Note: the PDK is modified. The flow below ran on ASAP7 with modified .lib files, in which the cells' delays, pin capacitances and power were randomly rescaled. The results are therefore not those of the original ASAP7. The other PDK files (.lef, .gds, wire RC) are unchanged.

<file path="src/rtl/tdm_pkg.sv">
// Shared constants, state encoding and helpers for the TDM frame scheduler.
package tdm_pkg;
    localparam int WIDTH = 8;
    localparam int NUM_CH = 3;
    localparam int FRAME_LEN = NUM_CH * WIDTH;
    localparam logic [WIDTH-1:0] IDLE_BYTE = 8'h00;

    typedef enum logic {
        S_IDLE = 1'b0,
        S_RUN  = 1'b1
    } state_t;

    // Up to three underruns can land on one load edge; clamp at 255.
    function automatic logic [7:0] sat_add(input logic [7:0] a, input logic [1:0] b);
        logic [8:0] s;
        s = {1'b0, a} + {7'b0, b};
        return s[8] ? 8'hFF : s[7:0];
    endfunction
endpackage

</file>
<file path="src/rtl/tdm_frame_scheduler_if.sv">
// Requester handshakes, per-channel slot outputs and status of the TDM scheduler.
interface tdm_frame_scheduler_if #(parameter int WIDTH = tdm_pkg::WIDTH);
    logic             enable;
    logic [2:0]       ch_mask;
    logic [WIDTH-1:0] ch1_in, ch2_in, ch3_in;
    logic             ch1_valid, ch2_valid, ch3_valid;
    logic             ch1_ready, ch2_ready, ch3_ready;
    logic [WIDTH-1:0] channel1, channel2, channel3;
    logic             frame_start;
    logic             busy;
    logic [7:0]       underrun_cnt;

    modport master (
        output enable, ch_mask, ch1_in, ch2_in, ch3_in, ch1_valid, ch2_valid, ch3_valid,
        input  ch1_ready, ch2_ready, ch3_ready, channel1, channel2, channel3,
        input  frame_start, busy, underrun_cnt
    );

    modport slave (
        input  enable, ch_mask, ch1_in, ch2_in, ch3_in, ch1_valid, ch2_valid, ch3_valid,
        output ch1_ready, ch2_ready, ch3_ready, channel1, channel2, channel3,
        output frame_start, busy, underrun_cnt
    );
endinterface

</file>
<file path="src/rtl/tdm_slot_reg.sv">
// One channel slot: ready generation, capture or idle-fill of the slot byte, underrun flag.
module tdm_slot_reg #(
    parameter int           W    = tdm_pkg::WIDTH,
    parameter logic [W-1:0] FILL = tdm_pkg::IDLE_BYTE
) (
    input  logic         clk,
    input  logic         rst,
    input  logic         load_pend,
    input  logic         frame_stop,
    input  logic         mask_bit,
    input  logic         valid,
    input  logic [W-1:0] data_in,
    output logic         ready,
    output logic [W-1:0] data_out,
    output logic         underrun
);
    import tdm_pkg::*;

    assign ready    = mask_bit & load_pend;
    assign underrun = ready & ~valid;

    always_ff @(posedge clk or posedge rst) begin
        if (rst) begin
            data_out <= FILL;
        end else if (load_pend) begin
            data_out <= (ready && valid) ? data_in : FILL;
        end else if (frame_stop) begin
            data_out <= FILL;
        end
    end
endmodule

</file>
<file path="src/rtl/tdm_frame_scheduler.sv">
// Three-channel TDM frame scheduler: frame FSM, bit counter, frame_start and underrun counter.
//  state  | meaning
//  S_IDLE | no frame running; slots hold IDLE_BYTE, loads when enable is high
//  S_RUN  | frame in progress; bit_cnt walks 0..FRAME_LEN-1
module tdm_frame_scheduler #(
    parameter int               WIDTH     = tdm_pkg::WIDTH,
    parameter logic [WIDTH-1:0] IDLE_BYTE = tdm_pkg::IDLE_BYTE
) (
    input  logic                  clk,
    input  logic                  rst,
    tdm_frame_scheduler_if.slave  bus
);
    import tdm_pkg::*;

    localparam int FLEN = NUM_CH * WIDTH;
    localparam int CW   = $clog2(FLEN);
    localparam logic [CW-1:0] LAST = CW'(FLEN - 1);

    state_t        state;
    logic [CW-1:0] bit_cnt;
    logic          frame_start_q;
    logic [7:0]    ur_cnt;
    logic          at_last, load_pend, frame_stop;
    logic [2:0]    ur_flag;
    logic [1:0]    ur_add;

    assign at_last    = (state == S_RUN) && (bit_cnt == LAST);
    // Gated by rst so no ready leaks out while held in reset with enable high.
    assign load_pend  = !rst && bus.enable && ((state == S_IDLE) || at_last);
    assign frame_stop = at_last && !bus.enable;
    assign ur_add     = {1'b0, ur_flag[0]} + {1'b0, ur_flag[1]} + {1'b0, ur_flag[2]};

    tdm_slot_reg #(.W(WIDTH), .FILL(IDLE_BYTE)) u_slot1 (
        .clk(clk), .rst(rst), .load_pend(load_pend), .frame_stop(frame_stop),
        .mask_bit(bus.ch_mask[0]), .valid(bus.ch1_valid), .data_in(bus.ch1_in),
        .ready(bus.ch1_ready), .data_out(bus.channel1), .underrun(ur_flag[0])
    );

    tdm_slot_reg #(.W(WIDTH), .FILL(IDLE_BYTE)) u_slot2 (
        .clk(clk), .rst(rst), .load_pend(load_pend), .frame_stop(frame_stop),
        .mask_bit(bus.ch_mask[1]), .valid(bus.ch2_valid), .data_in(bus.ch2_in),
        .ready(bus.ch2_ready), .data_out(bus.channel2), .underrun(ur_flag[1])
    );

    tdm_slot_reg #(.W(WIDTH), .FILL(IDLE_BYTE)) u_slot3 (
        .clk(clk), .rst(rst), .load_pend(load_pend), .frame_stop(frame_stop),
        .mask_bit(bus.ch_mask[2]), .valid(bus.ch3_valid), .data_in(bus.ch3_in),
        .ready(bus.ch3_ready), .data_out(bus.channel3), .underrun(ur_flag[2])
    );

    always_ff @(posedge clk or posedge rst) begin
        if (rst) begin
            state         <= S_IDLE;
            bit_cnt       <= '0;
            frame_start_q <= 1'b0;
            ur_cnt        <= 8'd0;
        end else begin
            frame_start_q <= load_pend;
            ur_cnt        <= sat_add(ur_cnt, ur_add);
            if (load_pend) begin
                state   <= S_RUN;
                bit_cnt <= '0;
            end else if (frame_stop) begin
                state   <= S_IDLE;
                bit_cnt <= '0;
            end else if (state == S_RUN) begin
                bit_cnt <= bit_cnt + 1'b1;
            end
        end
    end

    assign bus.frame_start  = frame_start_q;
    assign bus.busy         = (state == S_RUN);
    assign bus.underrun_cnt = ur_cnt;
endmodule

</file>
<file path="src/flat_wrapper.sv">
// flat-port wrapper written by rule: the top's interface ports become plain ports
module tdm_frame_scheduler_flat import tdm_pkg::*;
#(
    parameter int               WIDTH     = tdm_pkg::WIDTH,
    parameter logic [WIDTH-1:0] IDLE_BYTE = tdm_pkg::IDLE_BYTE
)
  (clk, rst, bus_enable, bus_ch_mask, bus_ch1_in, bus_ch2_in, bus_ch3_in, bus_ch1_valid, bus_ch2_valid, bus_ch3_valid, bus_ch1_ready, bus_ch2_ready, bus_ch3_ready, bus_channel1, bus_channel2, bus_channel3, bus_frame_start, bus_busy, bus_underrun_cnt);
  tdm_frame_scheduler_if #(.WIDTH(WIDTH)) bus_i ();
  input  logic clk;
  input  logic rst;
  input wire logic [$bits(bus_i.enable)-1:0] bus_enable;
  input wire logic [$bits(bus_i.ch_mask)-1:0] bus_ch_mask;
  input wire logic [$bits(bus_i.ch1_in)-1:0] bus_ch1_in;
  input wire logic [$bits(bus_i.ch2_in)-1:0] bus_ch2_in;
  input wire logic [$bits(bus_i.ch3_in)-1:0] bus_ch3_in;
  input wire logic [$bits(bus_i.ch1_valid)-1:0] bus_ch1_valid;
  input wire logic [$bits(bus_i.ch2_valid)-1:0] bus_ch2_valid;
  input wire logic [$bits(bus_i.ch3_valid)-1:0] bus_ch3_valid;
  output wire logic [$bits(bus_i.ch1_ready)-1:0] bus_ch1_ready;
  output wire logic [$bits(bus_i.ch2_ready)-1:0] bus_ch2_ready;
  output wire logic [$bits(bus_i.ch3_ready)-1:0] bus_ch3_ready;
  output wire logic [$bits(bus_i.channel1)-1:0] bus_channel1;
  output wire logic [$bits(bus_i.channel2)-1:0] bus_channel2;
  output wire logic [$bits(bus_i.channel3)-1:0] bus_channel3;
  output wire logic [$bits(bus_i.frame_start)-1:0] bus_frame_start;
  output wire logic [$bits(bus_i.busy)-1:0] bus_busy;
  output wire logic [$bits(bus_i.underrun_cnt)-1:0] bus_underrun_cnt;
  assign bus_i.enable = bus_enable;
  assign bus_i.ch_mask = bus_ch_mask;
  assign bus_i.ch1_in = bus_ch1_in;
  assign bus_i.ch2_in = bus_ch2_in;
  assign bus_i.ch3_in = bus_ch3_in;
  assign bus_i.ch1_valid = bus_ch1_valid;
  assign bus_i.ch2_valid = bus_ch2_valid;
  assign bus_i.ch3_valid = bus_ch3_valid;
  assign bus_ch1_ready = bus_i.ch1_ready;
  assign bus_ch2_ready = bus_i.ch2_ready;
  assign bus_ch3_ready = bus_i.ch3_ready;
  assign bus_channel1 = bus_i.channel1;
  assign bus_channel2 = bus_i.channel2;
  assign bus_channel3 = bus_i.channel3;
  assign bus_frame_start = bus_i.frame_start;
  assign bus_busy = bus_i.busy;
  assign bus_underrun_cnt = bus_i.underrun_cnt;
  tdm_frame_scheduler #(.WIDTH(WIDTH), .IDLE_BYTE(IDLE_BYTE)) u_core (.clk(clk), .rst(rst), .bus(bus_i));
endmodule
</file>
<file path="config.mk">
export PLATFORM = asap7
export DESIGN_NAME = tdm_frame_scheduler_flat
export DESIGN_NICKNAME = d
export VERILOG_FILES = /design/src/rtl/tdm_pkg.sv /design/src/rtl/tdm_frame_scheduler_if.sv /design/src/rtl/tdm_slot_reg.sv /design/src/rtl/tdm_frame_scheduler.sv /design/src/flat_wrapper.sv
export SDC_FILE = /design/constraint.sdc
export NUM_CORES = 1
export LEC_CHECK = 0
export ABC_AREA = 1
export BC_NLDM_LIB_FILES = /design/modified/asap7sc7p5t_AO_RVT_FF_nldm_211120.lib /design/modified/asap7sc7p5t_INVBUF_RVT_FF_nldm_220122.lib /design/modified/asap7sc7p5t_OA_RVT_FF_nldm_211120.lib /design/modified/asap7sc7p5t_SIMPLE_RVT_FF_nldm_211120.lib /design/modified/asap7sc7p5t_SEQ_RVT_FF_nldm_220123.lib
export BUFFER_PORTS_ARGS = -buffer_cell BUFx2_ASAP7_75t_R
export CORE_UTILIZATION = 53
export CORNER = BC
export DETAILED_ROUTE_END_ITERATION = 10
export HOLD_SLACK_MARGIN = 2.0
export PLACE_DENSITY = 0.89
export REMOVE_ABC_BUFFERS = 1
export SYNTH_ARGS = -nofsm -noshare
export SYNTH_HDL_FRONTEND = slang
export SYNTH_SLANG_ARGS = --single-unit
</file>
<file path="constraint.sdc">
# times in ps, capacitances in fF
create_clock -name clk -period 830 [get_ports clk]
set_clock_uncertainty 5 [all_clocks]
set_input_delay 166 -clock clk [delete_from_list [all_inputs] [get_ports clk]]
set_output_delay 166 -clock clk [all_outputs]
set_load 1 [all_outputs]
</file>
<file path="asap7_excerpts/config.mk">
# From asap7/config.mk (excerpt)
# A value set with ?= is a default, which the design's own settings replace.
export DONT_USE_CELLS          = *x1p*_ASAP7* *xp*_ASAP7*
export DONT_USE_CELLS          += SDF* ICG*
export MIN_ROUTING_LAYER       ?= M2
export MIN_CLK_ROUTING_LAYER   ?= M4
export MAX_ROUTING_LAYER       ?= M7
</file>
<file path="asap7_excerpts/tech.lef">
# From asap7/lef/asap7_tech_1x_201209.lef (excerpt)
LAYER M1
  TYPE ROUTING ;
  DIRECTION VERTICAL ;
  PITCH 0.036 ;
  WIDTH 0.018 ;
END M1
LAYER M2
  TYPE ROUTING ;
  DIRECTION HORIZONTAL ;
  WIDTH 0.018 ;
  PITCH 0.045 0.036 ;
END M2
LAYER M3
  TYPE ROUTING ;
  DIRECTION VERTICAL ;
  PITCH 0.036 ;
  WIDTH 0.018 ;
END M3
LAYER M4
  TYPE ROUTING ;
  DIRECTION HORIZONTAL ;
  PITCH 0.048 ;
  WIDTH 0.024 ;
END M4
LAYER M5
  TYPE ROUTING ;
  DIRECTION VERTICAL ;
  PITCH 0.048 ;
  WIDTH 0.024 ;
END M5
LAYER M6
  TYPE ROUTING ;
  DIRECTION HORIZONTAL ;
  PITCH 0.064 ;
  WIDTH 0.032 ;
END M6
LAYER M7
  TYPE ROUTING ;
  DIRECTION VERTICAL ;
  PITCH 0.064 ;
  WIDTH 0.032 ;
  TYPE ROUTING ;
  DIRECTION VERTICAL ;
END M7
# From asap7/lef/asap7sc7p5t_28_R_1x_220121a.lef (excerpt)
SITE asap7sc7p5t
  CLASS CORE ;
  SIZE 0.054 BY 0.270 ;
END asap7sc7p5t
</file>
<file path="asap7_excerpts/setRC.tcl">
# From asap7/setRC.tcl (excerpt)
# Resistance in kohm and capacitance in fF, per um of wire. Final timing uses extracted values instead.
set_layer_rc -layer M2 -resistance 4.62311E-02 -capacitance 1.84542E-01
set_layer_rc -layer M3 -resistance 3.63251E-02 -capacitance 1.53955E-01
set_layer_rc -layer M4 -resistance 2.03083E-02 -capacitance 1.89434E-01
set_layer_rc -layer M5 -resistance 1.93005E-02 -capacitance 1.71593E-01
set_layer_rc -layer M6 -resistance 1.18619E-02 -capacitance 1.76146E-01
set_layer_rc -layer M7 -resistance 1.25311E-02 -capacitance 1.47030E-01
set_wire_rc -signal -resistance 3.23151E-02 -capacitance 1.73323E-01
set_wire_rc -clock -resistance 5.13971E-02 -capacitance 1.44549E-01
</file>
<file path="asap7_excerpts/modified/cells.lib">
/* Modified .lib (not the original ASAP7 values) */
/* Excerpt of the modified library that the flow read. It holds, for a selection of cell families,
   the type with the most total area after synthesis (run 1). It also covers part of the worst setup
   path after synthesis (run 1). Some of that path's arcs have their delay table, with only the
   index points near the path's slews and loads. Of an arc's conditions, only those that set its
   delay on the path are kept. Further tables are examples, with their first few index points only.
   All files have the units and conditions of the first. Everything else is left out. */
/* /design/modified/asap7sc7p5t_AO_RVT_FF_nldm_211120.lib (modified) */
library (asap7sc7p5t_AO_RVT_FF_nldm_211120) {
  delay_model : table_lookup;
  capacitive_load_unit (1,ff);
  leakage_power_unit : "1pW";
  time_unit : "1ps";
  voltage_unit : "1V";
  nom_voltage : 0.77;
  lu_table_template (delay_template_7x7_x1) {
    variable_1 : input_net_transition;
    variable_2 : total_output_net_capacitance;
  }
  cell (AOI21x1_ASAP7_75t_R) {
    area : 0.11664;
    leakage_power () {
      value : 94.5273;
    }
    pin (Y) {
      direction : output;
      function : "(!A1 * !B) + (!A2 * !B)";
      max_capacitance : 23.04;
      timing () {
        related_pin : "A1";
        timing_sense : negative_unate;
        timing_type : combinational;
        cell_fall (delay_template_7x7_x1) {
          index_1 ("40, 80");
          index_2 ("0.36, 0.72, 1.44, 2.88");
          values ( \
            "11.2162, 12.8371, 15.7668, 20.6671", \
            "14.027, 16.0646, 19.8534, 26.1191" \
          );
        }
      }
    }
    pin (A1) {
      direction : input;
      capacitance : 1.1654;
    }
    pin (A2) {
      direction : input;
      capacitance : 1.02438;
    }
    pin (B) {
      direction : input;
      capacitance : 1.16712;
    }
  }
}
/* /design/modified/asap7sc7p5t_INVBUF_RVT_FF_nldm_220122.lib (modified) */
library (asap7sc7p5t_INVBUF_RVT_FF_nldm_211120) {
  lu_table_template (delay_template_7x7_x1) {
    variable_1 : input_net_transition;
    variable_2 : total_output_net_capacitance;
  }
  power_lut_template (power_template_7x7_x1) {
    variable_1 : input_transition_time;
    variable_2 : total_output_net_capacitance;
  }
  cell (BUFx2_ASAP7_75t_R) {
    area : 0.0729;
    pin (Y) {
      direction : output;
      function : "A";
      max_capacitance : 92.16;
      timing () {
        related_pin : "A";
        timing_sense : positive_unate;
        timing_type : combinational;
        cell_rise (delay_template_7x7_x1) {
          index_1 ("10, 20");
          index_2 ("1.44, 2.88, 5.76");
          values ( \
            "24.725, 28.6929, 35.7511", \
            "29.4252, 33.3683, 40.4086" \
          );
        }
      }
    }
    pin (A) {
      direction : input;
      capacitance : 0.502027;
    }
  }
  cell (BUFx6f_ASAP7_75t_R) {
    area : 0.1458;
    leakage_power () {
      value : 558.39;
    }
    pin (Y) {
      direction : output;
      function : "A";
      max_capacitance : 184.32;
    }
    pin (A) {
      direction : input;
      capacitance : 1.15985;
    }
  }
  cell (INVx1_ASAP7_75t_R) {
    area : 0.04374;
    leakage_power () {
      value : 69.4725;
    }
    pin (Y) {
      direction : output;
      function : "!A";
      max_capacitance : 46.08;
      timing () {
        related_pin : "A";
        timing_sense : negative_unate;
        timing_type : combinational;
        cell_fall (delay_template_7x7_x1) {
          index_1 ("10, 20");
          index_2 ("1.44, 2.88");
          values ( \
            "11.9051, 17.0545", \
            "15.2403, 21.5384" \
          );
        }
      }
      internal_power () {
        related_pin : "A";
        rise_power (power_template_7x7_x1) {
          index_1 ("5, 10, 20");
          index_2 ("0.72, 1.44");
          values ( \
            "0.143625, 0.14792", \
            "0.138286, 0.140871", \
            "0.140151, 0.141161" \
          );
        }
      }
    }
    pin (A) {
      direction : input;
      capacitance : 0.663205;
    }
  }
}
/* /design/modified/asap7sc7p5t_OA_RVT_FF_nldm_211120.lib (modified) */
library (asap7sc7p5t_OA_RVT_FF_nldm_211120) {
  lu_table_template (delay_template_7x7_x1) {
    variable_1 : input_net_transition;
    variable_2 : total_output_net_capacitance;
  }
  cell (OA21x2_ASAP7_75t_R) {
    area : 0.10206;
    pin (Y) {
      direction : output;
      function : "(A1 * B) + (A2 * B)";
      max_capacitance : 92.16;
      timing () {
        related_pin : "A1";
        timing_sense : positive_unate;
        timing_type : combinational;
        cell_rise (delay_template_7x7_x1) {
          index_1 ("10, 20, 40, 80");
          index_2 ("1.44, 2.88, 5.76");
          values ( \
            "28.6426, 32.8819, 40.1361", \
            "33.3355, 37.5311, 44.7705", \
            "40.2135, 44.5142, 51.84", \
            "49.3427, 53.7017, 60.964" \
          );
        }
      }
    }
    pin (A1) {
      direction : input;
      capacitance : 0.408116;
    }
    pin (A2) {
      direction : input;
      capacitance : 0.428003;
    }
    pin (B) {
      direction : input;
      capacitance : 0.419972;
    }
  }
  cell (OAI21x1_ASAP7_75t_R) {
    area : 0.11664;
    leakage_power () {
      value : 100.732;
    }
    pin (Y) {
      direction : output;
      function : "(!A1 * !A2) + (!B)";
      max_capacitance : 46.08;
    }
    pin (A1) {
      direction : input;
      capacitance : 0.817879;
    }
    pin (A2) {
      direction : input;
      capacitance : 0.712087;
    }
    pin (B) {
      direction : input;
      capacitance : 0.910067;
    }
  }
}
/* /design/modified/asap7sc7p5t_SIMPLE_RVT_FF_nldm_211120.lib (modified) */
library (asap7sc7p5t_SIMPLE_RVT_FF_nldm_250407) {
  lu_table_template (delay_template_7x7) {
    variable_1 : input_net_transition;
    variable_2 : total_output_net_capacitance;
  }
  power_lut_template (power_template_7x7) {
    variable_1 : input_transition_time;
    variable_2 : total_output_net_capacitance;
  }
  cell (AND3x1_ASAP7_75t_R) {
    area : 0.08748;
    cell_leakage_power : 69.6409;
    leakage_power () {
      value : 69.6409;
    }
    pin (Y) {
      direction : output;
      function : "(A * B * C)";
      max_capacitance : 46.08;
      timing () {
        related_pin : "A";
        timing_sense : positive_unate;
        timing_type : combinational;
        cell_rise (delay_template_7x7) {
          index_1 ("5, 10, 20");
          index_2 ("0.72, 1.44");
          values ( \
            "30.6257, 35.6032", \
            "33.0673, 38.017", \
            "37.907, 42.8827" \
          );
        }
      }
    }
    pin (A) {
      direction : input;
      capacitance : 0.607589;
    }
    pin (B) {
      direction : input;
      capacitance : 0.569576;
    }
    pin (C) {
      direction : input;
      capacitance : 0.600238;
    }
  }
  cell (FAx1_ASAP7_75t_R) {
    area : 0.20412;
    cell_leakage_power : 193.422;
    leakage_power () {
      value : 193.422;
    }
    pin (CON) {
      direction : output;
      function : "(!A * !B) + (!A * !CI) + (!B * !CI)";
      max_capacitance : 46.08;
      timing () {
        related_pin : "CI";
        timing_sense : negative_unate;
        timing_type : combinational;
        when : "(A * !B)";
        cell_fall (delay_template_7x7) {
          index_1 ("10, 20, 40");
          index_2 ("1.44, 2.88");
          values ( \
            "19.5331, 27.0648", \
            "23.3174, 30.8696", \
            "29.5134, 38.3902" \
          );
        }
      }
    }
    pin (SN) {
      direction : output;
      function : "(A * B * !CI) + (A * !B * CI) + (!A * B * CI) + (!A * !B * !CI)";
      max_capacitance : 46.08;
    }
    pin (A) {
      direction : input;
      capacitance : 1.92068;
    }
    pin (B) {
      direction : input;
      capacitance : 2.10746;
    }
    pin (CI) {
      direction : input;
      capacitance : 1.55221;
    }
  }
  cell (NAND2x1_ASAP7_75t_R) {
    area : 0.08748;
    pin (Y) {
      direction : output;
      function : "(!A) + (!B)";
      max_capacitance : 46.08;
      timing () {
        related_pin : "A";
        timing_sense : negative_unate;
        timing_type : combinational;
        cell_rise (delay_template_7x7) {
          index_1 ("20, 40");
          index_2 ("0.72, 1.44, 2.88");
          values ( \
            "12.4172, 14.8378, 18.9516", \
            "16.6574, 19.7683, 25.1285" \
          );
        }
      }
    }
    pin (A) {
      direction : input;
      capacitance : 0.712127;
    }
    pin (B) {
      direction : input;
      capacitance : 0.713163;
    }
  }
  cell (NAND3x1_ASAP7_75t_R) {
    area : 0.16038;
    cell_leakage_power : 165.928;
    leakage_power () {
      value : 165.928;
    }
    pin (Y) {
      direction : output;
      function : "(!A) + (!B) + (!C)";
      max_capacitance : 46.08;
      internal_power () {
        related_pin : "C";
        rise_power (power_template_7x7) {
          index_1 ("5, 10, 20");
          index_2 ("0.72, 1.44, 2.88");
          values ( \
            "1.179, 1.18127, 1.18258", \
            "1.16027, 1.16238, 1.16753", \
            "1.14663, 1.14866, 1.15255" \
          );
        }
      }
    }
    pin (A) {
      direction : input;
      capacitance : 0.937649;
    }
    pin (B) {
      direction : input;
      capacitance : 0.912094;
    }
    pin (C) {
      direction : input;
      capacitance : 0.880051;
    }
  }
  cell (NOR2x1_ASAP7_75t_R) {
    area : 0.08748;
    cell_leakage_power : 71.5617;
    leakage_power () {
      value : 71.5617;
    }
    pin (Y) {
      direction : output;
      function : "(!A * !B)";
      max_capacitance : 46.08;
      timing () {
        related_pin : "A";
        timing_sense : negative_unate;
        timing_type : combinational;
        cell_rise (delay_template_7x7) {
          index_1 ("5, 10");
          index_2 ("0.72, 1.44, 2.88");
          values ( \
            "12.9738, 16.5859, 23.6507", \
            "15.3041, 19.0315, 26.1317" \
          );
        }
      }
    }
    pin (A) {
      direction : input;
      capacitance : 0.882446;
    }
    pin (B) {
      direction : input;
      capacitance : 0.894394;
    }
  }
  cell (OR3x4_ASAP7_75t_R) {
    area : 0.13122;
    cell_leakage_power : 444.545;
    leakage_power () {
      value : 444.545;
    }
    pin (Y) {
      direction : output;
      function : "(A) + (B) + (C)";
      max_capacitance : 184.32;
      timing () {
        related_pin : "A";
        timing_sense : positive_unate;
        timing_type : combinational;
        cell_rise (delay_template_7x7) {
          index_1 ("5, 10, 20");
          index_2 ("2.88, 5.76, 11.52");
          values ( \
            "17.0256, 19.8375, 24.7077", \
            "18.8247, 21.6341, 26.5004", \
            "22.2323, 25.0263, 29.883" \
          );
        }
      }
    }
    pin (A) {
      direction : input;
      capacitance : 0.510469;
    }
    pin (B) {
      direction : input;
      capacitance : 0.478382;
    }
    pin (C) {
      direction : input;
      capacitance : 0.500974;
    }
  }
  cell (TIEHIx1_ASAP7_75t_R) {
    area : 0.04374;
    cell_leakage_power : 1.37511;
    leakage_power () {
      value : 1.37511;
    }
    pin (H) {
      direction : output;
      function : "1";
    }
  }
  cell (XOR2x2_ASAP7_75t_R) {
    area : 0.16038;
    cell_leakage_power : 184.532;
    leakage_power () {
      value : 184.532;
    }
    pin (Y) {
      direction : output;
      function : "(A * !B) + (!A * B)";
      max_capacitance : 92.16;
      timing () {
        related_pin : "A";
        timing_sense : non_unate;
        timing_type : combinational;
        cell_rise (delay_template_7x7) {
          index_1 ("5, 10");
          index_2 ("1.44, 2.88");
          values ( \
            "25.3486, 28.1855", \
            "26.9587, 29.8002" \
          );
        }
      }
    }
    pin (A) {
      direction : input;
      capacitance : 0.985868;
    }
    pin (B) {
      direction : input;
      capacitance : 1.07092;
    }
  }
}
/* /design/modified/asap7sc7p5t_SEQ_RVT_FF_nldm_220123.lib (modified) */
library (asap7sc7p5t_SEQ_RVT_FF_nldm_220123) {
  lu_table_template (delay_template_7x7) {
    variable_1 : input_net_transition;
    variable_2 : total_output_net_capacitance;
  }
  power_lut_template (passive_power_template_7x1) {
    variable_1 : input_transition_time;
  }
  cell (DFFASRHQNx1_ASAP7_75t_R) {
    area : 0.37908;
    leakage_power () {
      value : 295.54;
    }
    pin (QN) {
      direction : output;
      function : "IQN";
      max_capacitance : 46.08;
      timing () {
        related_pin : "CLK";
        timing_sense : non_unate;
        timing_type : rising_edge;
        cell_rise (delay_template_7x7) {
          index_1 ("5, 10, 20");
          index_2 ("0.72, 1.44");
          values ( \
            "63.5435, 69.6184", \
            "66.1495, 72.2417", \
            "70.8069, 76.8998" \
          );
        }
      }
    }
    pin (CLK) {
      direction : input;
      capacitance : 0.362269;
      internal_power () {
        when : "(!D * !RESETN * !SETN * !QN)";
        rise_power (passive_power_template_7x1) {
          index_1 ("5, 10");
          values ( \
            "0.2676, 0.263728" \
          );
        }
      }
    }
    pin (D) {
      direction : input;
      capacitance : 0.448869;
    }
    pin (RESETN) {
      direction : input;
      capacitance : 0.578094;
    }
    pin (SETN) {
      direction : input;
      capacitance : 0.838411;
    }
    ff (IQN,IQNN) {
      clear : "!SETN";
      clocked_on : "CLK";
      next_state : "!D";
      preset : "!RESETN";
    }
  }
}
</file>
The following results are with the modified .lib, not the original.
**Word-level counts from Yosys, hierarchy flattened**

Index checks and enable logic that the tools add are counted.

- Register bits: 39
- Input port bits: 33
- Output and inout port bits: 37

- Add/subtract/negate cells: 4
- Equality and inequality tests: 1
- Muxes and demuxes: 13
- Bitwise operators: 10
- Reductions and logical operators: 12

Operator list:

| cell | number |
|---|---|
| $mux 8 | 8 |
| $mux 5 | 3 |
| $add 8x2->9 | 1 |
| $logic_and 1x1->1 | 7 |
| $and 1x1->1 | 6 |
| $add 5x1->5 const B | 1 |
| $eq 5x5->1 const B | 1 |
| $not 1->1 | 4 |
| $reduce_bool 3->1 | 1 |
| $add 1x1->2 | 1 |
| $add 2x1->2 | 1 |
| $logic_not 1->1 | 2 |
| $mux 1 | 2 |
| $reduce_bool 2->1 | 1 |
| $logic_or 1x1->1 | 1 |

**Depth between registers and ports, before layout**

Gate-level depths: netlist (run 1).

- Depth after elaboration: 10
- Mapped depth: 20
- Gate-level depth less buffers: 19

**By module**

From an unflattened synthesis (run 1), not the netlist that was laid out.

- Cell total of the unflattened synthesis: 243
- Area, all modules: 36.027 µm²

By module, submodules not included:

| module | instances | cells each | area an instance (µm²) |
|---|---|---|---|
| tdm_slot_reg | 3 | 47 | 7.465 |
| tdm_frame_scheduler | 1 | 102 | 13.632 |

**Worst setup path before layout (run 1)**

OpenSTA, ideal clock, no wires.

- Kind: input -> register
- From: in rst
- To: reg u_core.ur_cnt[5], in the netlist u_core.bus.underrun_cnt[5]
- Arrival time: 574.3 ps
- Required time: 799.5 ps
- Path slack: 225.2 ps
- Stages: 19
- Buffers on the path: 2
- Path through: INVx3 > NAND2x1 > INVx2 > NAND2x1 > AOI21x1 > BUFx6f > NAND2x1 > FAx1 > NAND3x1 > FAx1 > NAND2x1 > INVx1 > NAND2x1 > INVx2 > NAND2x1 > INVx2 > NAND2x1 > OA21x2 > BUFx2

- Elaborated cells on any way between the ends: 13

RTL lines:

| element | line | source |
|---|---|---|
| from (decl) | flat_wrapper.sv:10 | `input logic rst;` |
| $logic_not 1->1 | tdm_frame_scheduler.sv:29 | `assign load_pend = !rst && bus.enable && ((state == S_IDLE) \|\| at_last);` |
| $logic_and 1x1->1 (2 in a row) | tdm_frame_scheduler.sv:29 |  |
| $and 1x1->1 | tdm_slot_reg.sv:19 | `assign ready = mask_bit & load_pend;` |
| named net bus_ch3_ready | flat_wrapper.sv:21 | `output wire logic [$bits(bus_i.ch3_ready)-1:0] bus_ch3_ready;` |
| $and 1x1->1 | tdm_slot_reg.sv:20 | `assign underrun = ready & ~valid;` |
| $add 2x1->2 | tdm_frame_scheduler.sv:31 | `assign ur_add = {1'b0, ur_flag[0]} + {1'b0, ur_flag[1]} + {1'b0, ur_flag[2]};` |
| $add 8x2->9 | tdm_pkg.sv:16 | `s = {1'b0, a} + {7'b0, b};` |
| $mux 8 | tdm_pkg.sv:17 | `return s[8] ? 8'hFF : s[7:0];` |
| to (signal assigned) | tdm_frame_scheduler.sv:59 | `ur_cnt <= sat_add(ur_cnt, ur_add);` |
| to (decl) | tdm_frame_scheduler.sv:22 | `logic [7:0] ur_cnt;` |

The timed path passes the listed nets, and every way through them passes these cells.
A chain may end at the register's enable or synchronous reset.

**Final worst setup path (run 1)**

- From: in rst
- To: reg u_core.ur_cnt[3], in the netlist u_core.bus.underrun_cnt[3]

- Longest elaborated chain between the ends: 9
- Elaborated cells on any way between the ends: 13

RTL lines:

| element | line |
|---|---|
| $logic_not 1->1 (*) | tdm_frame_scheduler.sv:29 |
| $logic_and 1x1->1 (*) (2 in a row) | tdm_frame_scheduler.sv:29 |
| $and 1x1->1 | tdm_slot_reg.sv:19 |
| $and 1x1->1 | tdm_slot_reg.sv:20 |
| $add 1x1->2 | tdm_frame_scheduler.sv:31 |
| $add 2x1->2 (*) | tdm_frame_scheduler.sv:31 |
| $add 8x2->9 (*) | tdm_pkg.sv:16 |
| $mux 8 (*) | tdm_pkg.sv:17 |

Mark *: on every way between the ends. The rest lies on a longest branch, timed or not.

**Use of the excerpt's cells after synthesis (run 1)**

Cells by type:

| cell type | number | total area (µm²) |
|---|---|---|
| DFFASRHQNx1 | 39 | 14.784 |
| NAND3x1 | 29 | 4.651 |
| NAND2x1 | 47 | 4.112 |
| INVx1 | 46 | 2.012 |
| BUFx6f | 5 | 0.729 |
| AOI21x1 | 6 | 0.700 |
| FAx1 | 2 | 0.408 |
| NOR2x1 | 4 | 0.350 |
| XOR2x2 | 2 | 0.321 |
| OAI21x1 | 2 | 0.233 |
| OA21x2 | 2 | 0.204 |
| OR3x4 | 1 | 0.131 |
| AND3x1 | 1 | 0.087 |
| BUFx2 | 1 | 0.073 |
| TIEHIx1 | 1 | 0.044 |
| other types (10) | 44 | 5.482 |
| all cells | 232 | 34.321 |

**Worst setup path after synthesis (run 1), arc by arc**

OpenSTA, ideal clock, no wires.

- Kind: input -> register
- Input arrival: 166.0 ps

Arcs:

| cell type | timing arc | edges | input slew (ps) | load capacitance (fF) | cell delay (ps) |
|---|---|---|---|---|---|
| INVx3 | A -> Y | rise -> fall | 0.0 | 23.19 | 29.0 |
| NAND2x1 | B -> Y | fall -> rise | 59.5 | 1.99 | 22.8 |
| INVx2 | A -> Y | rise -> fall | 26.4 | 2.38 | 14.5 |
| NAND2x1 | B -> Y | fall -> rise | 17.6 | 5.40 | 23.5 |
| AOI21x1 | A1 -> Y | rise -> fall | 47.6 | 1.16 | 15.3 |
| BUFx6f | A -> Y | fall -> fall | 18.9 | 9.21 | 33.3 |
| NAND2x1 | B -> Y | fall -> rise | 19.8 | 2.10 | 15.0 |
| FAx1 | B -> SN | rise -> fall | 19.3 | 1.51 | 50.7 |
| NAND3x1 | C -> Y | fall -> rise | 43.4 | 2.26 | 27.8 |
| FAx1 | CI -> CON | rise -> fall | 30.7 | 1.75 | 28.4 |
| NAND2x1 | A -> Y | fall -> rise | 39.2 | 0.66 | 16.2 |
| INVx1 | A -> Y | rise -> fall | 16.7 | 1.61 | 14.8 |
| NAND2x1 | B -> Y | fall -> rise | 18.0 | 1.28 | 11.8 |
| INVx2 | A -> Y | rise -> fall | 17.3 | 2.41 | 12.6 |
| NAND2x1 | B -> Y | fall -> rise | 15.1 | 1.99 | 13.1 |
| INVx2 | A -> Y | rise -> fall | 21.1 | 1.52 | 10.9 |
| NAND2x1 | B -> Y | fall -> rise | 12.9 | 2.59 | 14.2 |
| OA21x2 | A1 -> Y | rise -> rise | 23.6 | 0.50 | 31.8 |
| BUFx2 | A -> Y | rise -> rise | 11.2 | 0.45 | 22.5 |

- Arrival time: 574.3 ps
- Required time: 799.5 ps
- Path slack: 225.2 ps

The following results are with the modified .lib, not the original.
==> flow_metrics.tcl, run 1 <==
set metrics [dict create \
    status "complete, no violations" \
    min_to "u_core.bit_cnt[0]$_DFFE_PP0P_" \
    cp-start-kind "input port" \
    fp.coreArea_um2 62.6 \
    worstPathMaxFanout 40 \
    ff2ff_path_depth 19 \
    period_needed_ps 584 \
    syn_to_final_growth_pct 22.9 \
    drt-initial-drc-count 17 \
    wl_per_cell_um 1.38 \
    r2r-end "u_core.bus.underrun_cnt[3]$_DFF_PP0_" \
    numCtsBuffers 5 \
    ios 70 \
    detail_route.first_pass.iterations 2 \
    drcViolationCount 0 \
    yosysTopAreaCellShare_pct 43.1 \
    fillers 315 \
    synth_area_leader_cell "DFFASRHQNx1" \
    insertion_delay_ps 65 \
    cp.required_ps 883 \
    hpwl_um 441 \
    antennaDiodeCount 0 \
    cts_tree "built" \
    finalSetupViolations 0 \
    r2r_start "u_core.bus.busy$_DFFE_PP0P_" \
    ir_drop_v 0.00119 \
    root_buffer "BUFx2" \
    synth-seq-cells 39 \
    vias_per_cell 5.39 \
    synthAdderAreaFrac_pct 1.19 \
    clock_sinks 39 \
    synth_commonest_cells "NAND2x1, INVx1, DFFASRHQNx1" \
    die_area_um2 101 \
    end_kind "register" \
    grt_pass1_wl_um 935 \
    finish.utilization_pct 67.4 \
    synth_comb_area_leader "simple AND/OR/NAND/NOR gates" \
    rows 29 \
    htreeDepth 2 \
    io_buffers 69 \
    hold_buffers 0 \
    hold_violations 0 \
    period_share_pct 70.4 \
    grt_start_max_net_pins 41 \
    slew_headroom_pct 69.7 \
    drt_wl_total_um 545 \
    grtUsageTotal_pct 7.15 \
    start_util_pct 54.8 \
    die_h_um 10.0 \
    synth_compound_area_share_pct 4.93 \
    dr_total_vias 2136 \
    leakage_nw 35.3 \
    synthXorXnorAreaFrac_pct 0.935 \
    synth_area_leaders "DFFASRHQNx1, NAND3x1, NAND2x1" \
    rsz0062_at_grt "no" \
    power-per-cell-area_nw_per_um2 6060 \
    max-cap-violations 0 \
    die_x_um 10.0 \
    drtAntennaViolNets 0 \
    synthFlopType "DFFASRHQNx1" \
    worst_slew_pin_slew_ps 96.9 \
    synth-simple-area-share_pct 38.5 \
    synth_area_per_cell_um2 0.148 \
    setup.worst_path.class "input port to register" \
    gp_congestion 0.531 \
    syn_area_um2 34.3 \
    yosysSeqAreaShare_pct 43.1 \
    crit_arrival_ps 638 \
    hold_path_class "register to register" \
    power.total_uw 256 \
    yosysMostFrequentCell "NAND2x1" \
    synthCells 232 \
    grt_pass1_vias 2177 \
    cts_setup_buffers 0 \
    min_from "u_core.bit_cnt[0]$_DFFE_PP0P_" \
    clkTransAtPathRegs_ps 33 \
    fmax_mhz 1710 \
    tns_ps 0 \
    hold_depth 1 \
    r2r_setup_slack_ps 321 \
    fin_nets 372 \
    grt_overflow 0 \
    cts_max_path_buffers 2 \
    drive_above_1_share_pct 34.3 \
    synthArstFlopShare_pct 100 \
    synthDistinctLibCells 25 \
    cts_resized 0 \
    drv_slew 0 \
    synth_warnings 1 \
]
[flip-flops by register name (all words and copies together), names as in the netlist]
register                 flops
u_core.u_slot3.data_out      8
u_core.u_slot1.data_out      8
u_core.bit_cnt               5
u_core.bus.frame_start       1
u_core.u_slot2.data_out      8
u_core.bus.underrun_cnt      8
u_core.bus.busy              1
[worst max path at each step]
stage / from / endpoint / slack, ps / cells after the start
3_3_place_gp: rst / u_core.bus.underrun_cnt[3]$_DFF_PP0_ / 185 / 20
2_1_floorplan: rst / u_core.bus.underrun_cnt[3]$_DFF_PP0_ / 242 / 19
5_1_grt: rst / u_core.bus.underrun_cnt[3]$_DFF_PP0_ / 227 / 20
4_1_cts: rst / u_core.bus.underrun_cnt[3]$_DFF_PP0_ / 246 / 20
6_report: rst / u_core.bus.underrun_cnt[3]$_DFF_PP0_ / 246 / 20
3_5_place_dp: rst / u_core.bus.underrun_cnt[3]$_DFF_PP0_ / 175 / 20
[placed cells by master, fill, tap and decap left out]
cell and count:
OR2x2 1, DFFASRHQNx1 39, INVx4 1, NOR2x1 4, NAND3x1 29, NAND2x2 22
INVx3 2, BUFx2 75, INVx1 48, TIEHIx1 39, AOI221x1 1, INVx5 2
NAND3x2 2, AO21x1 4, AOI21x1 6, XOR2x2 2, NAND2x1 47, OA21x2 2
AND3x1 1, INVx2 6, OR3x4 1, FAx1 2, OAI21x1 2
[metal layers]
metal | GRT usage, % | routed length (um) | vias to the layer above
M2 | 15.3 | 184 | 1093
M7 | 0 | 0 | -
M6 | 0 | 0 | 0
M3 | 13.7 | 258 | 149
M5 | 3.36 | 41 | 0
M1 | - | - | 843
M4 | 2.86 | 59 | 51
[worst max-delay path, cell delays in order]
cell and delay, ps:
BUFx2 21, INVx3 41, NAND2x1 27, INVx2 16
NAND2x1 25, AOI21x1 39, NAND2x1 24, FAx1 58
NAND3x1 31, FAx1 30, NAND2x1 17, INVx1 16
NAND2x1 13, INVx2 14, NAND2x1 14, INVx2 12
NAND2x1 16, INVx2 13, NAND2x1 21, OAI21x1 19
[stage by stage]
step | cells | hold slack, ps | worst slack (ps) | area [um2]
CTS | 396 | 69.5 | 246 | 42.2
floorplan | 261 | 64.4 | 242 | 34.9
finish | 396 | 69.3 | 246 | 42.2
detailed placement | 388 | 68.0 | 175 | 41.6
global route | 396 | 72.3 | 227 | 42.2
global placement | 388 | 67.3 | 185 | 41.6
[logic make-up (layout without fill, tap and decap cells)]
group,after synthesis,count (layout)
adder cells (fa/ha/maj),2,2
AO/OA/AOI/OAI,15,15
XOR/XNOR,2,2
buffers and inverters,66,134
flip-flops,39,39
other,1,39
AND/OR/NAND/NOR,107,107
[cell type report]
| class | count | area, um2 | share of cell area (%) |
|---|---|---|---|
| multi-input cells | 126 | 15.6 | 37.1 |
| flip-flops and latches | 39 | 14.8 | 35.1 |
| repair buffers | 69 | 5.03 | 11.9 |
| inverters | 57 | 2.80 | 6.64 |
| tie cells | 39 | 1.71 | 4.05 |
| well taps | 58 | 1.69 | 4.01 |
| clock buffers | 6 | 0.437 | 1.04 |
| clock inverters | 2 | 0.0875 | 0.207 |
[power by group]
group | total (mW) | internal (mW) | leakage [nW] | switching, mW
combinational | 0.129 | 0.0563 | 28.1 | 0.0726
sequential | 0.101 | 0.0851 | 6.55 | 0.0159
clock | 0.0257 | 0.00808 | 0.628 | 0.0176
total | 0.256 | 0.149 | 35.3 | 0.106
(Power assumes the default switching activity.)
==> run 2: changes to the inputs <==
clock period = 610 ps   (was 830 ps; I/O delays follow)
The following results are with the modified .lib, not the original.
==> run 2 against run 1 <==
Critical path depth shrank 1. Cell count up 0.76%. Sequential power is 37% higher. First-iteration DRC count grew 82%. Core utilization grew 0.63 points.
==> flow_metrics.tcl, run 2 (synthesis results as in run 1) <==
set metrics [dict create \
    status "complete, no violations" \
    detail_route.first_pass.iterations 2 \
    drcViolationCount 0 \
    power_switching_uw 145 \
    period_needed_ps 484 \
    fp.coreArea_um2 62.6 \
    layout.cells.non_filler 399 \
    slew_headroom_pct 64.6 \
    io_buffers 69 \
    worst_slew_pin_slew_ps 113 \
    drive_above_1_share_pct 35.5 \
    drv_slew 0 \
    die_x_um 10.0 \
    drt-initial-drc-count 31 \
    insertion_delay_ps 65 \
    wl_per_cell_um 1.41 \
    setup.worst_path.class "register to register" \
    dr_total_vias 2153 \
    die_h_um 10.0 \
    tns_ps 0 \
    drtAntennaViolNets 0 \
    r2r_start "u_core.bus.busy$_DFFE_PP0P_" \
    r2r-end "u_core.bus.underrun_cnt[3]$_DFF_PP0_" \
    r2r_setup_slack_ps 126 \
    intPower_uw 209 \
    clock_sinks 39 \
    hpwl_um 448 \
    dp.cells 391 \
    end_kind "register" \
    cts_tree "built" \
    cp.required_ps 664 \
    leakage_nw 36.2 \
    grt_overflow 0 \
    hold_depth 3 \
    ir_drop_v 0.00188 \
    crit_arrival_ps 537 \
    period_share_pct 79.3 \
    gp_congestion 0.518 \
    grt_pass1_vias 2220 \
    worstPathMaxFanout 6 \
    grt_start_max_net_pins 40 \
    final_cell_mix "BUFx2, NAND2x1, INVx1, DFFASRHQNx1, TIEHIx1" \
    finalSetupViolations 0 \
    numCtsBuffers 5 \
    fin_nets 375 \
    combPwrFrac_pct 49.6 \
    start_util_pct 54.8 \
    root_buffer "BUFx2" \
    max-cap-violations 0 \
    p_seq_share_pct 38.8 \
    hold_path_class "input port to register" \
    fmax_mhz 2070 \
    vias_per_cell 5.40 \
    p_clk_share_pct 11.6 \
    cp-start-kind "register" \
    clkTransAtPathRegs_ps 38 \
    rsz0062_at_grt "no" \
    rows 29 \
    ff2ff_path_depth 19 \
    ios 70 \
    min_from "bus_ch2_in[5]" \
    die_area_um2 101 \
    syn_to_final_growth_pct 24.0 \
    antennaDiodeCount 0 \
    cts_max_path_buffers 2 \
    hold_violations 0 \
    htreeDepth 2 \
    cts_resized 0 \
    hold_buffers 0 \
    grt_pass1_wl_um 943 \
    switching_share_pct 40.9 \
    min_to "u_core.u_slot2.data_out[5]$_DFFE_PP0P_" \
    cts_setup_buffers 0 \
    layout_commonest_cell "BUFx2" \
    placed_area_um2 41.9 \
    grtUsageTotal_pct 7.33 \
    power-per-cell-area_nw_per_um2 8330 \
    fin_area_um2 42.6 \
    drt_wl_total_um 562 \
]
## run 2: cell types whose count changed in the layout (fill, tap and decap cells not counted)
cell and change:
BUFx6f +1, BUFx2 +1, BUFx3 +3, INVx1 -2
## run 2: layer usage
metal	up-vias	global-route usage, %	routed length (um)
M1	849	-	-
M2	1130	15.2	193
M3	125	14.0	268
M4	49	3.02	52
M5	0	3.91	47
M6	0	0	0
M7	-	0	0
## run 2: how the worst max path moves through the flow
stage,from,to,slack (ps),cells after the start
2_1_floorplan,rst,u_core.bus.underrun_cnt[3]$_DFF_PP0_,66,19
3_3_place_gp,rst,u_core.bus.underrun_cnt[3]$_DFF_PP0_,98,20
3_5_place_dp,rst,u_core.bus.underrun_cnt[3]$_DFF_PP0_,90,20
4_1_cts,u_core.bus.busy$_DFFE_PP0P_,u_core.bus.underrun_cnt[3]$_DFF_PP0_,127,19
5_1_grt,u_core.bus.busy$_DFFE_PP0P_,u_core.bus.underrun_cnt[3]$_DFF_PP0_,103,19
6_report,u_core.bus.busy$_DFFE_PP0P_,u_core.bus.underrun_cnt[3]$_DFF_PP0_,126,19
## run 2: critical path, stage by stage (launching register included)
cell	delay, ps
DFFASRHQNx1	106
INVx5	21
NAND3x2	19
INVx3	11
NAND3x2	18
AOI21x1	12
NAND2x1	15
FAx1	52
NAND3x1	29
FAx1	29
NAND2x1	17
INVx1	16
NAND2x1	12
INVx2	14
NAND2x1	15
INVx2	11
NAND2x1	15
INVx2	14
NAND2x1	21
OAI21x1	19
## run 2: layout make-up
type                    count  area, um2
fillers                   350       20.0
multi-input cells         126       15.6
flip-flops and latches     39       14.8
repair buffers             72       5.29
inverters                  57       2.80
tie cells                  39       1.71
well taps                  58       1.69
clock buffers               8      0.656
## run 2: power by group through the flow
| stage | Clock, mW | Sequential (mW) | Combinational (mW) |
|---|---|---|---|
| 6_report | 0.0411 | 0.138 | 0.176 |
| 5_1_grt | 0.0448 | 0.140 | 0.188 |
| 4_1_cts | 0.0420 | 0.138 | 0.179 |
| 3_5_place_dp | 0 | 0.140 | 0.178 |
| 3_3_place_gp | 0 | 0.140 | 0.176 |
| 2_1_floorplan | 0 | 0.138 | 0.127 |
## run 2: per-stage QoR
stage | power [mW] | setup slack, ps | hold slack (ps) | utilization (%)
final | 0.354 | 126 | 61.1 | 68.0
after global routing | 0.373 | 103 | 55.1 | 68.0
after CTS | 0.359 | 127 | 59.6 | 68.0
after detailed placement | 0.318 | 89.7 | 66.9 | 67.0
after global placement | 0.315 | 98.3 | 66.3 | 67.0
after floorplan | 0.265 | 66.5 | 64.4 | -
==> run 3: changes to the inputs <==
clock period = 500 ps   (was 610 ps; I/O delays follow)
The following results are with the modified .lib, not the original.
==> run 3 against run 2 <==
Clock power is 6.8% higher. Critical path type unchanged. Cell count is 0.50% higher. Non-clock buffer count is 2 higher. Register-to-register slack worse by 100 ps. Core utilization is 0.070 points higher. Largest cell class unchanged. Critical path depth stayed put. Die area stayed put.
==> flow_metrics.tcl, run 3 (synthesis results as in run 1) <==
set metrics [dict create \
    seqCellArea_um2 14.8 \
    wl_per_cell_um 1.43 \
    worst_slew_pin_slew_ps 129 \
    hold_violations 0 \
    die_x_um 10.0 \
    p_clk_share_pct 10.3 \
    cts_resized 0 \
    root_buffer "BUFx2" \
    crit_arrival_ps 532 \
    status "complete, no violations" \
    ir_drop_v 0.00218 \
    fin_nets 377 \
    grt_start_max_net_pins 40 \
    critPathBufInv 6 \
    cts_max_path_buffers 2 \
    power_switching_uw 179 \
    syn_to_final_growth_pct 24.1 \
    tns_ps 0 \
    finalSetupViolations 0 \
    grt_pass1_wl_um 993 \
    r2r_setup_slack_ps 23 \
    fp.coreArea_um2 62.6 \
    min_from "bus_ch3_in[5]" \
    drv_slew 0 \
    numCtsBuffers 5 \
    cpMostUsedCell "NAND2x1" \
    hold_buffers 0 \
    drive_above_1_share_pct 35.3 \
    crit_slowest_cell "DFFASRHQNx1" \
    drt-initial-drc-count 61 \
    combPwrFrac_pct 50.6 \
    cts_setup_buffers 0 \
    cp_top_family "simple AND/OR/NAND/NOR gates" \
    ff2ff_path_depth 19 \
    fillers 326 \
    multi_input_area_um2 15.6 \
    max-cap-violations 0 \
    end_kind "register" \
    final_cell_mix "BUFx2, INVx1, NAND2x1, DFFASRHQNx1, TIEHIx1" \
    layout_commonest_cell "BUFx2" \
    vias_per_cell 5.53 \
    hold_depth 3 \
    htreeDepth 2 \
    hpwl_um 457 \
    p_seq_share_pct 39.2 \
    r2r_start "u_core.bus.busy$_DFFE_PP0P_" \
    clkTransAtPathRegs_ps 38 \
    finalWorstSetupSlack_ps 23.3 \
    fmax_mhz 2100 \
    die_h_um 10.0 \
    leakage_nw 36.4 \
    grt_overflow 0 \
    period_share_pct 95.3 \
    insertion_delay_ps 65 \
    die_area_um2 101 \
    grtUsageTotal_pct 7.67 \
    worstPathMaxFanout 6 \
    period_needed_ps 477 \
    clock_sinks 39 \
    fin_area_um2 42.6 \
    drcViolationCount 0 \
    grt_pass1_vias 2299 \
    intPower_uw 249 \
    post-place-ws_ps 8.88 \
    detail_route.first_pass.iterations 3 \
    power-per-cell-area_nw_per_um2 10000 \
    dr_total_vias 2217 \
    start_util_pct 54.8 \
    cts_tree "built" \
    drtAntennaViolNets 0 \
    slew_headroom_pct 59.6 \
    min_to "u_core.u_slot3.data_out[5]$_DFFE_PP0P_" \
    gp_congestion 0.530 \
    rows 29 \
    r2r-end "u_core.bus.underrun_cnt[3]$_DFF_PP0_" \
    cp.required_ps 555 \
    drt_wl_total_um 573 \
    cp_slowest_stage_delay_ps 103 \
    rsz0062_at_grt "no" \
    crit_path_cell_trace "INVx5, NAND3x2, INVx3, NAND3x2, AOI21x1, NAND2x1, FAx1, NAND3x1, FAx1, NAND2x1, INVx1, NAND2x1, INVx2, NAND2x1, INVx2, NAND2x1, INVx2, NAND2x1, OAI21x1" \
    hold_path_class "input port to register" \
    ios 70 \
    setup.worst_path.class "register to register" \
    placed_area_um2 42.1 \
    cp-start-kind "register" \
    switching_share_pct 41.8 \
    holdWs_ps 37.2 \
    io_buffers 69 \
    antennaDiodeCount 0 \
]
run 3: cell type report:
type                            count  share of cell area [%]
Clock buffer                        5                   0.856
Sequential cell                    39                    34.7
Timing Repair Buffer               74                    12.8
Clock inverter                      3                   0.376
Tie cell                           39                    4.00
Multi-Input combinational cell    126                    36.7
Tap cell                           58                    3.97
Inverter                           57                    6.57
run 3: layer usage:
metal,vias up,wire length [um],track usage [%]
M6,0,0,0
M4,50,59,3.27
M7,-,0,0
M5,0,45,3.83
M3,140,283,15.7
M2,1173,185,14.9
M1,854,-,-
run 3: worst max path at each step:
stage	start	end	slack [ps]	cells past startpoint
4_1_cts	u_core.bus.busy$_DFFE_PP0P_	u_core.bus.underrun_cnt[3]$_DFF_PP0_	20	19
6_report	u_core.bus.busy$_DFFE_PP0P_	u_core.bus.underrun_cnt[3]$_DFF_PP0_	23	19
2_1_floorplan	rst	u_core.bus.underrun_cnt[3]$_DFF_PP0_	-22	19
3_5_place_dp	rst	u_core.bus.underrun_cnt[3]$_DFF_PP0_	9	20
3_3_place_gp	rst	u_core.bus.underrun_cnt[3]$_DFF_PP0_	19	20
5_1_grt	u_core.bus.busy$_DFFE_PP0P_	u_core.bus.underrun_cnt[4]$_DFF_PP0_	0.3	19
run 3: per-stage QoR:
step | std cells | power [mW] | utilization, %
global placement | 393 | 0.385 | 67.2
detailed placement | 393 | 0.389 | 67.2
CTS | 401 | 0.432 | 68.1
finish | 401 | 0.427 | 68.1
floorplan | 261 | 0.323 | -
global route | 401 | 0.450 | 68.1
run 3: worst min-delay path: stages:
cell	delay (ps)
BUFx2	18
NAND3x1	12
NAND2x1	6
run 3: power by group through the flow:
stage | combinational, mW | clock, mW | sequential (mW)
2_1_floorplan | 0.155 | 0 | 0.168
5_1_grt | 0.232 | 0.0482 | 0.170
3_3_place_gp | 0.215 | 0 | 0.170
4_1_cts | 0.220 | 0.0447 | 0.168
3_5_place_dp | 0.218 | 0 | 0.171
6_report | 0.216 | 0.0439 | 0.167
